`config.mk`:
```
export PLATFORM = ihp-sg13g2
export DESIGN_NAME = irrigation_sequencer
export DESIGN_NICKNAME = d
export VERILOG_FILES = /design/src/rtl/irrigation_sequencer_pkg.sv /design/src/rtl/irrigation_sequencer_contador.sv /design/src/rtl/irrigation_sequencer.sv
export SDC_FILE = /design/constraint.sdc
export NUM_CORES = 1
export LEC_CHECK = 0
export BUFFER_PORTS_ARGS = -buffer_cell sg13g2_buf_4
export CORE_AREA = 18 18 81 84
export CTS_BUF_LIST = sg13g2_buf_4
export DETAILED_ROUTE_END_ITERATION = 8
export DIE_AREA = 0 0 99 102
export PLACE_DENSITY_LB_ADDON = 0.05
export SETUP_SLACK_MARGIN = 0.3
export SYNTH_ARGS = -nofsm -noshare
export SYNTH_HDL_FRONTEND = slang
export SYNTH_SLANG_ARGS = --single-unit
```
`constraint.sdc`:
```
create_clock -name clk -period 1.6 [get_ports clk]
set_input_delay 0.24 -clock clk [delete_from_list [all_inputs] [get_ports clk]]
set_output_delay 0.24 -clock clk [all_outputs]
set_load 0.01 [all_outputs]
```
`src/rtl/irrigation_sequencer_pkg.sv`:
```
// irrigacao_pkg: shared state codes, BCD digit width and constant BCD conversion
package irrigacao_pkg;
    localparam int DW = 4;

    typedef enum logic [2:0] {
        ENCHENDO    = 3'b000,
        CHEIO       = 3'b001,
        GOTEJAMENTO = 3'b010,
        ASPERSAO    = 3'b011,
        LIMPEZA     = 3'b100,
        ERRO        = 3'b101
    } estado_t;

    // elaboration-time only: turns a 0..99 parameter into {tens, units}
    function automatic logic [2*DW-1:0] to_bcd(input int v);
        return {DW'(v / 10), DW'(v % 10)};
    endfunction
endpackage

```
`src/rtl/irrigation_sequencer_contador.sv`:
```
// contador_bcd_regressivo: 2-digit BCD down counter with load, tick enable and count==1 flag
// Ports: clk, reset (async active-low), load, tick, ld_dez/ld_uni (load value),
//        dez/uni (current digits), um (count is 1)
module contador_bcd_regressivo
    import irrigacao_pkg::*;
#(
    parameter logic [2*DW-1:0] INIT = '0
) (
    input  logic          clk,
    input  logic          reset,
    input  logic          load,
    input  logic          tick,
    input  logic [DW-1:0] ld_dez,
    input  logic [DW-1:0] ld_uni,
    output logic [DW-1:0] dez,
    output logic [DW-1:0] uni,
    output logic          um
);
    assign um = {dez, uni} == 8'h01;

    // load beats tick; holding at 1 (and at 0 for untimed states) means it never wraps
    always_ff @(posedge clk or negedge reset) begin
        if (!reset) begin
            {dez, uni} <= INIT;
        end else if (load) begin
            dez <= ld_dez;
            uni <= ld_uni;
        end else if (tick && !um && {dez, uni} != '0) begin
            if (uni == '0) begin
                uni <= DW'(9);
                dez <= dez - DW'(1);
            end else begin
                uni <= uni - DW'(1);
            end
        end
    end
endmodule

```
`src/rtl/irrigation_sequencer.sv`:
```
// irrigation_sequencer: timed fill / irrigate / clean cycle controller with BCD countdown
// Ports: clk, reset (async active-low), tick (1 Hz enable), cheio/vazio (level),
//        erro_nivel (sensor fault), req_got/req_asp (demands), agro (dosing request),
//        clr_erro (error ack); outputs state code, ve/vs/bs/agro_out/alarme, dez/uni countdown
module irrigation_sequencer
    import irrigacao_pkg::*;
#(
    parameter int T_FILL_MAX = 60,
    parameter int T_DRIP     = 30,
    parameter int T_SPRAY    = 20,
    parameter int T_AGRO     = 5,
    parameter int T_CLEAN    = 10
) (
    input  logic          clk,
    input  logic          reset,
    input  logic          tick,
    input  logic          cheio,
    input  logic          vazio,
    input  logic          erro_nivel,
    input  logic          req_got,
    input  logic          req_asp,
    input  logic          agro,
    input  logic          clr_erro,
    output logic [2:0]    state,
    output logic          ve,
    output logic          vs,
    output logic          bs,
    output logic          agro_out,
    output logic          alarme,
    output logic [DW-1:0] dez,
    output logic [DW-1:0] uni
);
    localparam logic [2*DW-1:0] B_FILL  = to_bcd(T_FILL_MAX);
    localparam logic [2*DW-1:0] B_DRIP  = to_bcd(T_DRIP);
    localparam logic [2*DW-1:0] B_SPRAY = to_bcd(T_SPRAY);
    localparam logic [2*DW-1:0] B_CLEAN = to_bcd(T_CLEAN);
    localparam logic [2*DW-1:0] B_AGRO  = to_bcd(T_SPRAY - T_AGRO);

    estado_t         st, nxt;
    logic [2*DW-1:0] ld_val;
    logic [DW-1:0]   cd, cu;
    logic            um, agro_q, fim, timed;

    assign fim = tick && um;

    always_ff @(posedge clk or negedge reset) begin
        if (!reset) begin
            st     <= ENCHENDO;
            agro_q <= 1'b0;
        end else begin
            st     <= nxt;
            agro_q <= agro;
        end
    end

    always_comb begin
        nxt = st;
        case (st)
            ENCHENDO:    nxt = erro_nivel ? ERRO : cheio ? CHEIO : fim ? ERRO : ENCHENDO;
            CHEIO:       nxt = erro_nivel ? ERRO : vazio ? ENCHENDO : req_asp ? ASPERSAO :
                               req_got ? GOTEJAMENTO : CHEIO;
            GOTEJAMENTO,
            ASPERSAO:    nxt = erro_nivel ? ERRO : (vazio || fim) ? LIMPEZA : st;
            LIMPEZA:     nxt = erro_nivel ? ERRO : fim ? ENCHENDO : LIMPEZA;
            ERRO:        nxt = (clr_erro && !erro_nivel) ? ENCHENDO : ERRO;
            default:     nxt = ERRO;
        endcase
    end

    // every state change reloads the counter with the duration of the state being entered
    always_comb begin
        ld_val = nxt == ENCHENDO    ? B_FILL  :
                 nxt == GOTEJAMENTO ? B_DRIP  :
                 nxt == ASPERSAO    ? B_SPRAY :
                 nxt == LIMPEZA     ? B_CLEAN : '0;
    end

    contador_bcd_regressivo #(.INIT(B_FILL)) u_cnt (
        .clk    (clk),
        .reset  (reset),
        .load   (nxt != st),
        .tick   (tick),
        .ld_dez (ld_val[2*DW-1:DW]),
        .ld_uni (ld_val[DW-1:0]),
        .dez    (cd),
        .uni    (cu),
        .um     (um)
    );

    assign timed    = st == ENCHENDO || st == GOTEJAMENTO || st == ASPERSAO || st == LIMPEZA;
    assign state    = st;
    assign ve       = st == ENCHENDO;
    assign vs       = st == GOTEJAMENTO || st == LIMPEZA;
    assign bs       = st == ASPERSAO;
    assign alarme   = st == ERRO;
    // BCD digits order the same as binary, so the dosing window is a plain packed compare
    assign agro_out = st == ASPERSAO && agro_q && {cd, cu} > B_AGRO;
    assign dez      = timed ? cd : '0;
    assign uni      = timed ? cu : '0;
endmodule
```
* Yosys cells after proc, flatten, opt, wreduce, memory -nomap -nowiden
Index checks and enable logic that the tools add are counted. W data, S select, Z words.
Operators by class: eq/ne operators 10, reductions and logical operators 21, multiplexer cells 25, magnitude comparators 1, $add $sub $neg 2
Operator list (count):
- $mux W4 | 8
- $mux W3 | 9
- $pmux W3 S5 | 1
- $eq A3 B2 Y1 const B | 4
- $mux W6 | 2
- $eq A3 B3 Y1 const B | 3
- $eq A8 B1 Y1 const B | 1
- $gt A8 B5 Y1 const B | 1
- $reduce_bool A8 Y1 | 1
- $sub A4 B1 Y4 const B | 2
- $mux W7 | 1
- $logic_and A1 B1 Y1 | 6
- $logic_not A3 Y1 | 2
- $mux W2 | 3
- $logic_or A1 B1 Y1 | 5
- $mux W5 | 1
- $logic_not A4 Y1 | 1
- $reduce_bool A2 Y1 | 2
- $eq A3 B1 Y1 const B | 1
- $ne A3 B3 Y1 | 1
- $logic_not A1 Y1 | 2
- $reduce_and A2 Y1 | 1
- $reduce_or A2 Y1 | 1
Storage, ports and cells: logic and storage cells 63, register bits after elaboration 12, input bits 10

* Longest topological paths before layout
Gate-level depths: netlist of the first run.
depth after elaboration 12, depth in mapped cells 9, gate-level depth less buffers 7

* By module
From an unflattened synthesis of the first run, not the netlist that was laid out.
Second synthesis, totals: cells, all modules 138, area, all modules 1832.5 um^2
Modules (own cells, without submodules):
- irrigation_sequencer | area an instance 919.9 um^2, cells each 76, times used 1, seq. area each 196.0 um^2
- contador_bcd_regressivo | area an instance 912.6 um^2, cells each 62, times used 1, seq. area each 391.9 um^2

* Worst setup path after synthesis of the first run
No wires, ideal clock.
kind register -> register, start point register st[1], in the netlist state[1], end point register u_cnt.dez[1], period minus slack after synthesis 1.224 ns, slack 0.376 ns, data arrival time 1.102 ns, library setup time 0.122 ns, required time 1.478 ns, stages on the path, launching flop included 9, path buffers 2, path through dfrbpq_1 -> buf_16 -> or3_1 -> or4_1 -> nand4_1 -> nand2_1 -> nand4_1 -> buf_4 -> mux2_1
On the way: cells in the longest elaborated chain, start to end 8, elaborated cells on any way between the ends 21, classes of those cells eq/ne: 8; mux: 7; reduce/logical: 6
RTL lines:
- start, declared | line irrigation_sequencer.sv:39 | estado_t st, nxt;
- start signal, assigned | line irrigation_sequencer.sv:51 | st <= nxt;
- $eq A3 B2 Y1 / $mux W3 (equally long branches) | line irrigation_sequencer.sv:58, irrigation_sequencer.sv:63
- $reduce_or A2 Y1 / $mux W3 (equally long branches) | line irrigation_sequencer.sv:58, irrigation_sequencer.sv:63
- $pmux W3 S5 | line irrigation_sequencer.sv:58 | case (st)
- $eq A3 B2 Y1 | line irrigation_sequencer.sv:74 | nxt == ASPERSAO ? B_SPRAY :
- $mux W6 | line irrigation_sequencer.sv:74
- $mux W6 | line irrigation_sequencer.sv:73 | nxt == GOTEJAMENTO ? B_DRIP :
- $mux W7 | line irrigation_sequencer.sv:72 | ld_val = nxt == ENCHENDO ? B_FILL :
- $mux W4 | line irrigation_sequencer_contador.sv:25 | end else if (load) begin
- end signal, assigned | line irrigation_sequencer_contador.sv:26 | dez <= ld_dez;
- end signal, assigned | line irrigation_sequencer_contador.sv:31 | dez <= dez - DW'(1);
- end, declared | line irrigation_sequencer_contador.sv:15 | output logic [DW-1:0] dez,
Several ways; a longest one is shown, not always the timed one. A chain may end at the register's enable or synchronous reset.

* Final worst setup path of the first run
start point register u_cnt.dez[0], end point register u_cnt.dez[1]
On the way: cells in the longest elaborated chain, start to end 11, elaborated cells on any way between the ends 29, classes of those cells add/sub: 1; eq/ne: 4; mux: 14; reduce/logical: 10
RTL lines:
- $eq A8 B1 Y1 | line irrigation_sequencer_contador.sv:19 | assign um = {dez, uni} == 8'h01;
- $logic_and A1 B1 Y1 | line irrigation_sequencer.sv:44 | assign fim = tick && um;
- $mux W3 / $logic_or A1 B1 Y1 (equally long branches) | line irrigation_sequencer.sv:59, irrigation_sequencer.sv:63
- $mux W3 (on tied branches) (2 in series) | line irrigation_sequencer.sv:59, irrigation_sequencer.sv:63
- $pmux W3 S5 | line irrigation_sequencer.sv:58
- $eq A3 B2 Y1 | line irrigation_sequencer.sv:74
- $mux W6 | line irrigation_sequencer.sv:74
- $mux W6 | line irrigation_sequencer.sv:73
- $mux W7 | line irrigation_sequencer.sv:72
- $mux W4 | line irrigation_sequencer_contador.sv:25
Several ways; a longest one is shown, not always the timed one. The select of a mux whose other input is x is not followed.

==> results.toml, run 1 <==
[status]
outcome = "finished, final reports clean"

[power]
internal_power_mw = 0.835
clockPowerShare_pct = 11.2
switchingPower_mw = 0.346
power.density_nw_per_um2 = 532
share_comb_of_total_power_pct = 44.1
vdd_drop_max_mv = 4.36
power_leakage_nw = 126
fin_total_pwr_mw = 1.18
seq_power_share_pct = 44.8
swShare_pct = 29.3

[grt]
grt_pass1_vias = 920
grt_antenna_before_repair = 0
grt_overflow = 0
grt_max_degree = 9
grt_pass1_wl_mm = 5.70
grt_use_total_pct = 5.03

[die]
core-area_um2 = 4010
io_pins = 26
die_w_um = 99
die-area_um2 = 10100
nWellTaps = 0
rows = 17
start_util_pct = 40.7
die_h_um = 102

[synthesis]
ys.flop_type = "dfrbpq_1"
synthCells = 117
synthesis.nets = 127
synth_commonest_cells = "nand2_1, a21oi_1, dfrbpq_1, nor2_1, and2_1"
synth_area_um2 = 1630
ys_warn_count = 1
yosys_register_bits = 12
yosys.area.top_type = "dfrbpq_1"
synth_cell_type_count = 26
synth_top_area_share_pct = 36.0
avgSynthCellArea_um2 = 13.9
yosysMostFrequentCell = "nand2_1"
ys_top_cells_by_area = "dfrbpq_1, a21oi_1, nand2_1"
seq_area_frac_synth_pct = 36.0

[worst_setup_path]
endpoint_kind = "register"
path_class = "register to register"
cpMostUsedCell = "mux2_1"
critPathMaxStageDelay_ps = 250
crit_path_top_delay_cell = "or4_1"
cp.required_ps = 1660
critPathTopFamily = "simple AND/OR/NAND/NOR gates"
startpoint_type = "register"
worstPathCellList = "or4_1 > or2_1 > mux2_1 > and4_1 > a21oi_1 > mux2_1"
cp_max_fo = 4
worst-path-buf-inv = 0
cp.arrival_ps = 1320

[timing]
finalWorstSetupSlack_ps = 332
period_minus_slack_ps = 1270
finalHoldViolCount = 0
rsz0062_at_grt = "true"
drv_fanout = 0
fin_skew_ps = 2.12
max_freq_mhz = 789
post-route-period-util_pct = 79.2
tns_ps = 0
drv_slew = 0
maxSlewHeadroom_pct = 90.8
setup_viol = 0
worst_slew_pin_slew_ps = 232

[layout]
diodes = 0
layout-drive-gt1-share_pct = 28.7
fill_cells = 241
final_nets = 176
syn_to_final_growth_pct = 36.3

[cts]
cts_tree = "built"
clk_pin_slew_worst_paths_ps = 50
clock-root-buffer = "buf_4"
htree_levels = 1
holdBufCountCts = 0
clk_path_buf_depth = 2
numCtsBuffers = 3
clock-sinks = 12
clk_latency_ps = 170

[detailed_routing]
drt_iter0_markers = 48
num_vias = 940
via_per_inst = 5.73
wire_per_inst_um = 21.9
drc = 0
drt_pre_antenna_iters = 4
postRouteAntennaNets = 0
wl_mm = 3.59

[placement]
place_worst_setup_slack_ps = 212
io_buffers = 25
dp_hpwl_mm = 2.70
place_congestion = 0.481

[hold_path]
hold_path.class = "primary input to register"

[job]
maxCapViolCount = 0
-- final timing paths --
path | from | endpoint | slack [ps] | cells past startpoint
max | u_cnt.dez[0] | u_cnt.dez[1] | 330 | 6
min | agro | agro_q | 150 | 1
max reg2reg | u_cnt.dez[0] | u_cnt.dez[1] | 330 | 6
min reg2reg | u_cnt.dez[3] | u_cnt.dez[3] | 290 | 2
max in group asynchronous | reset | u_cnt.dez[2] | 1040 | 2
min in group asynchronous | reset | u_cnt.uni[0] | 260 | 1
-- area by class of cell --
cell class                      count  area [um2]  share of cell area, %
Sequential cell                    12         601                   27.0
Timing Repair Buffer               47         588                   26.4
Multi-Input combinational cell     97         962                   43.3
Clock buffer                        3        43.5                   1.96
Inverter                            5        29.0                   1.31
-- worst reg2reg max path: cells and delay by family (launching register included) --
kind             cells  stage delay [ps]
AND/OR/NAND/NOR      3              600
multiplexers         2              280
AO/OA/AOI/OAI        1               70
flip-flops           1              200
-- registers in the layout (all words and copies together) (netlist names) --
name	flops
u_cnt.dez	4
u_cnt.uni	4
state	3
agro_q	1
-- per-stage QoR --
step,hold slack [ps],util (%),instance area (um2),std cells
after floorplan,263,-,1630,117
after global placement,296,49.1,1970,145
after detailed placement,285,49.1,1970,145
after CTS,150,51.9,2080,152
after global routing,142,55.4,2220,164
final,153,55.4,2220,164
-- timing repair --
item	in CTS	in global routing
setup buffers	4	12
pin swaps	1	10
setup endpoints to repair	13	9
resized for setup	7	14
cloned	0	0
-- cells in the final DEF (no fill, tap or decap) --
cell      synthesis  layout
dfrbpq_1         12       5
nor2b_1           4       3
buf_2             1       1
or4_1             2       2
or3_1             2       2
nand3b_1          3       3
or2_1             3       3
inv_1             4       4
nand2_1          13      13
buf_4             1      30
nor3_1            2       2
nand4_1           4       4
xnor2_1           1       1
buf_1             0      16
nor2_2            0       2
nand3_1           3       3
nor2b_2           0       1
nand2b_1          9       9
inv_2             1       1
nor2_1           12      10
and4_1            1       1
and2_1           10      10
a21o_1            3       3
a21oi_1          12      11
xor2_1            2       2
dfrbpq_2          0       7
mux2_1            4       4
buf_8             0       3
o21ai_1           6       6
a21oi_2           1       2
-- metal layers --
| layer | global-route usage [%] | share of wire [%] | vias up | routed length (um) |
|---|---|---|---|---|
| Metal1 | - | - | 507 | - |
| Metal2 | 12.6 | 54 | 405 | 1930 |
| Metal3 | 7.92 | 42 | 28 | 1500 |
| Metal4 | 0 | 4.6 | 0 | 167 |
| Metal5 | 0 | 0 | - | 0 |
-- power by group through the flow --
stage          sequential, mW  clock [mW]  combinational [mW]
2_1_floorplan           0.519           0               0.314
3_3_place_gp            0.525           0               0.443
3_5_place_dp            0.526           0               0.443
4_1_cts                 0.522       0.133               0.480
5_1_grt                 0.536       0.146               0.579
6_report                0.529       0.132               0.521
-- cells by family after synthesis --
group / share of synthesized area (%)
DFF: 36.0
buffers and inverters: 6.01
and+or+nand+nor: 37.6
AOI/OAI and AO/OA: 13.2
xor gates and xnor gates: 2.67
muxes: 4.45
Power figures use the tool's default switching activity.
==> inputs of run 2 (changes only) <==
- ABC_AREA: unset -> 1
- clock period: 1.6 -> 1.29 ns (I/O delays scaled with it)
==> run 2 against run 1 <==
  * The flow now finishes with violations (setup timing)
  * Register-to-register slack worse by 460 ps
  * Cell count rose by 41%
  * Sequential power up 53%
  * Setup slack got worse by 460 ps
  * Flip-flop and latch count unchanged
  * First-iteration DRC count increased by 13%
  * Sequential share of layout area is 6.1 points lower
  * Non-clock buffer count up 40
  * Via count grew 27%
  * Combinational power increased to 4.1 times the previous value
  * Final area up 28%
  * Synthesized cell count increased by 21%
  * Largest cell class unchanged
==> results.toml, run 2 <==
[status]
outcome = "finished with violations"
violations = "setup timing"

[timing]
worst_slew_pin_slew_ps = 188
whs_ps = 106
drv_fanout = 0
period_minus_slack_ps = 1420
finalWorstSetupSlack_ps = -129
setup_viol = 7
finalHoldViolCount = 0
tns_ps = -552
maxSlewHeadroom_pct = 92.5
rsz0062_at_grt = "true"
drv_slew = 0
max_freq_mhz = 705
post-route-period-util_pct = 110
fin_skew_ps = 6.85

[layout]
diodes = 0
layout_common_cells = "buf_1, buf_4, nand2_2, nand2_1, nor2_2"
final_nets = 243
final_common_cell = "buf_1"
final_cells = 231
syn_to_final_growth_pct = 73.0
layout-drive-gt1-share_pct = 40.7

[worst_setup_path]
path_class = "register to register"
r2r_slack_ps = -130
crit_path_end = "u_cnt.dez[2]"
rr_worst_depth = 14
setup.worst_path.start = "u_cnt.dez[0]"
worstPathCellList = "inv_4 > nand3_1 > nor2_2 > nand3_1 > nand2_2 > nand2_2 > nand2_2 > nor2_2 > nor2b_2 > nand3_1 > buf_8 > o21ai_1 > nand2_1 > nand2_2"
cp.required_ps = 1350
worst-path-buf-inv = 2
startpoint_type = "register"
cp.depth = 14
critPathMaxStageDelay_ps = 200
cpMostUsedCell = "nand2_2"
timing.rr.start = "u_cnt.dez[0]"
critPathTopFamily = "simple AND/OR/NAND/NOR gates"
crit_path_top_delay_cell = "dfrbpq_2"
cp_max_fo = 6
r2r_end = "u_cnt.dez[2]"
cp.arrival_ps = 1480
endpoint_kind = "register"

[placement]
dp_hpwl_mm = 3.25
dp_cells = 208
place_congestion = 0.494
place_worst_setup_slack_ps = -93.0
io_buffers = 25

[synthesis]
ys_top_cells_by_area = "dfrbpq_1, nand2_1, nor2_1"
synthCells = 142
yosys.area.top_type = "dfrbpq_1"
synth_commonest_cells = "nand2_1, nor2_1, inv_1, nand3_1, dfrbpq_1"
synth_area_um2 = 1650
synth_cell_type_count = 18
yosysMostFrequentCell = "nand2_1"
ys.flop_type = "dfrbpq_1"
synthesis.nets = 152
avgSynthCellArea_um2 = 11.6
seq_area_frac_synth_pct = 35.7
yosys_register_bits = 12
ys_warn_count = 1
synth_top_area_share_pct = 35.7

[cts]
clk_pin_slew_worst_paths_ps = 50
clock-sinks = 12
clk_path_buf_depth = 2
clock-root-buffer = "buf_4"
numCtsBuffers = 3
holdBufCountCts = 0
htree_levels = 1
clk_latency_ps = 180
cts_tree = "built"

[detailed_routing]
wire_per_inst_um = 18.6
drc = 0
wl_mm = 4.30
drt_iter0_markers = 54
via_per_inst = 5.16
num_vias = 1193
drt_pre_antenna_iters = 4
postRouteAntennaNets = 0

[job]
maxCapViolCount = 0

[power]
power_leakage_nw = 97.2
vdd_drop_max_mv = 18.0
power.density_nw_per_um2 = 1100

[die]
die-area_um2 = 10100
nWellTaps = 0
io_pins = 26
die_w_um = 99
start_util_pct = 41.1
core-area_um2 = 4010
die_h_um = 102
rows = 17

[grt]
grt_pass1_wl_mm = 6.80
grt_overflow = 0
grt_antenna_before_repair = 0
grt_max_degree = 9
grt_pass1_vias = 1173
grt_use_total_pct = 5.97

[hold_path]
hold_path.class = "primary input to register"
==> run 2: cell count changes in the layout (fill, tap and decap cells not counted), sizes merged, moves of 8 or more <==
cell	change
buf	+40
nand2	+25
inv	+14
nand3	+12
nor2	+12
and2	-10
a21oi	-8
==> run 2: area by class of cell <==
cell class                 instances  area, um2
multi-input combinational        110       1090
clock buffer                       3       43.5
inverter                          19        129
sequential                        12        597
fill                             205       1160
timing repair buffer              87        994
==> run 2: worst min-delay path by stage <==
| stage | startpoint | end | slack [ps] | cells past startpoint |
|---|---|---|---|---|
| 2_1_floorplan | agro | agro_q | 230 | 0 |
| 3_3_place_gp | agro | agro_q | 290 | 1 |
| 3_5_place_dp | agro | agro_q | 290 | 1 |
| 4_1_cts | agro | agro_q | 100 | 1 |
| 5_1_grt | agro | agro_q | 100 | 1 |
| 6_report | agro | agro_q | 110 | 1 |
==> run 2: through the flow <==
step / cell area (um2) / total power [mW] / utilization, %
2_1_floorplan: 1660 / 1.66 / -
3_3_place_gp: 2340 / 2.32 / 58.3
3_5_place_dp: 2340 / 2.33 / 58.3
4_1_cts: 2630 / 2.78 / 65.6
5_1_grt: 2850 / 3.36 / 71.1
6_report: 2850 / 3.14 / 71.1
==> run 2: logic make-up (layout without fill, tap and decap cells) <==
logic type / Yosys count / after routing / share of synthesized area (%)
AND/OR/NAND/NOR: 92 / 92 / 45.6
XOR/XNOR: 4 / 4 / 3.52
flip-flops: 12 / 12 / 35.7
buffers and inverters: 20 / 109 / 7.16
AO/OA/AOI/OAI: 14 / 14 / 8.04
==> run 2: what timing repair did <==
action,in CTS,in global routing
gates resized for setup,29,37
endpoints found under the setup margin,21,23
hold endpoints to repair,0,0
setup buffers,16,4
pin swaps,12,16
==> run 2: power breakdown <==
group          internal [mW]  total (mW)  switching, mW
sequential             0.735       0.807         0.0724
combinational           1.10        2.16           1.06
clock                 0.0858       0.170         0.0845
total                   1.92        3.14           1.22
==> run 2: layer usage <==
layer	vias to the layer above	track usage (%)	share of wire, %	routed length [um]
Metal4	0	0	1.5	64
Metal5	-	0	0	0
Metal3	17	8.81	42	1810
Metal2	540	15.7	56	2420
Metal1	636	-	-	-
==> inputs of run 3 (changes only) <==
- clock period: 1.29 -> 1.7 ns (I/O delays scaled with it)
==> run 3 against run 2 <==
  * The flow now finishes without violations
  * Largest cell class unchanged
  * Final area down 16%
  * First-iteration DRC count up 19%
  * Setup slack better by 440 ps
  * Clock-buffer cell count unchanged
  * Die area unchanged
==> results.toml, run 3 (synthesized netlist as in run 2, its figures left out) <==
[status]
outcome = "finished, final reports clean"

[timing]
finalHoldViolCount = 0
post-route-period-util_pct = 81.9
period_minus_slack_ps = 1390
max_freq_mhz = 718
worst_slew_pin_slew_ps = 240
maxSlewHeadroom_pct = 90.4
drv_slew = 0
tns_ps = 0
fin_skew_ps = 0.636
drv_fanout = 0
setup_viol = 0
rsz0062_at_grt = "true"

[detailed_routing]
drt_iter0_markers = 64
wirelength_metal2_mm = 2.01
routed-wl-metal4_um = 157
wl_metal3_mm = 1.70
wire_per_inst_um = 19.4
drc = 0
via_per_inst = 5.36
drt_pre_antenna_iters = 4
wl_mm = 3.87
postRouteAntennaNets = 0
num_vias = 1072

[grt]
grt_antenna_before_repair = 0
grt_use_total_pct = 5.19
grt_max_degree = 9
grt_pass1_wl_mm = 5.82
grt_pass1_vias = 988
grt_overflow = 0

[worst_setup_path]
path_class = "register to register"
cp.arrival_ps = 1450
startpoint_type = "register"
cp.required_ps = 1760
endpoint_kind = "register"
cp_max_fo = 6

[cts]
clk_path_buf_depth = 2
htree_levels = 1
clock-root-buffer = "buf_4"
clk_latency_ps = 170
holdBufCountCts = 0
cts_tree = "built"
clock-sinks = 12
numCtsBuffers = 3
clk_pin_slew_worst_paths_ps = 50

[hold_path]
hold_path.class = "primary input to register"

[die]
die_h_um = 102
io_pins = 26
core-area_um2 = 4010
start_util_pct = 41.1
rows = 17
die-area_um2 = 10100
die_w_um = 99
nWellTaps = 0

[layout]
regArea_um2 = 601
final_common_cell = "buf_4"
layout_common_cells = "buf_4, buf_1, nand2_1"
fill_cells = 235
final_nets = 212
post-route-util_pct = 59.9
layout-drive-gt1-share_pct = 35.5
syn_to_final_growth_pct = 45.8
diodes = 0
multi_input_area_um2 = 1030

[power]
power_leakage_nw = 115
power.density_nw_per_um2 = 827
fin_total_pwr_mw = 1.99
vdd_drop_max_mv = 8.99

[job]
maxCapViolCount = 0

[placement]
place_congestion = 0.500
dp_hpwl_mm = 2.94
io_buffers = 25
## run 3: cell type report
| class | count | area share (%) |
|---|---|---|
| clock buffers | 3 | 1.81 |
| multi-input cells | 110 | 42.8 |
| repair buffers | 56 | 25.3 |
| flip-flops and latches | 12 | 25.0 |
| inverters | 19 | 5.06 |
## run 3: repair_timing
| action | 4_1_cts | 5_1_grt |
|---|---|---|
| endpoints found under the setup margin | 8 | 16 |
| endpoints found under the hold margin | 0 | 0 |
| setup buffers | 10 | 16 |
| gates resized for setup | 8 | 24 |
| pin swaps | 3 | 10 |
## run 3: power breakdown
part	internal [mW]	switching [mW]	total, mW
clock network	0.0651	0.0623	0.127
registers	0.562	0.0905	0.653
logic	0.564	0.642	1.21
## run 3: critical path: stages, from the launching register on
cell and delay (ps):
dfrbpq_2 220, buf_2 100, nor2_1 110, nand3_1 130, nand3_1 80, nor2_2 50
nand2_2 40, nand2_1 50, nand2_1 50, nor2b_2 160, o21ai_1 70, buf_4 110
inv_8 30, nand2_2 40, nand2_1 40
## run 3: metrics by stage
step	area, um2	hold WS, ps	instances	worst slack (ps)
final	2400	168	200	307
after floorplan	1650	287	142	319
after global routing	2400	157	200	166
after detailed placement	2040	344	171	69.6
after CTS	2180	166	184	301
after global placement	2040	337	171	146
## run 3: final timing paths
path                       cells after the start  slack [ps]           end         start
setup / recovery                              14         310  u_cnt.dez[3]      state[1]
hold / removal                                 1         170        agro_q          agro
setup reg to reg                              14         310  u_cnt.dez[3]      state[1]
hold reg to reg                                2         340  u_cnt.dez[1]  u_cnt.dez[1]
max in group asynchronous                      2        1120      state[1]         reset
min in group asynchronous                      1         280  u_cnt.uni[0]         reset
## run 3: routing by layer
layer | track usage (%) | part of all wire [%]
Metal2 | 13.2 | 52
Metal3 | 7.92 | 44
Metal4 | 0.188 | 4.1
Metal5 | 0 | 0
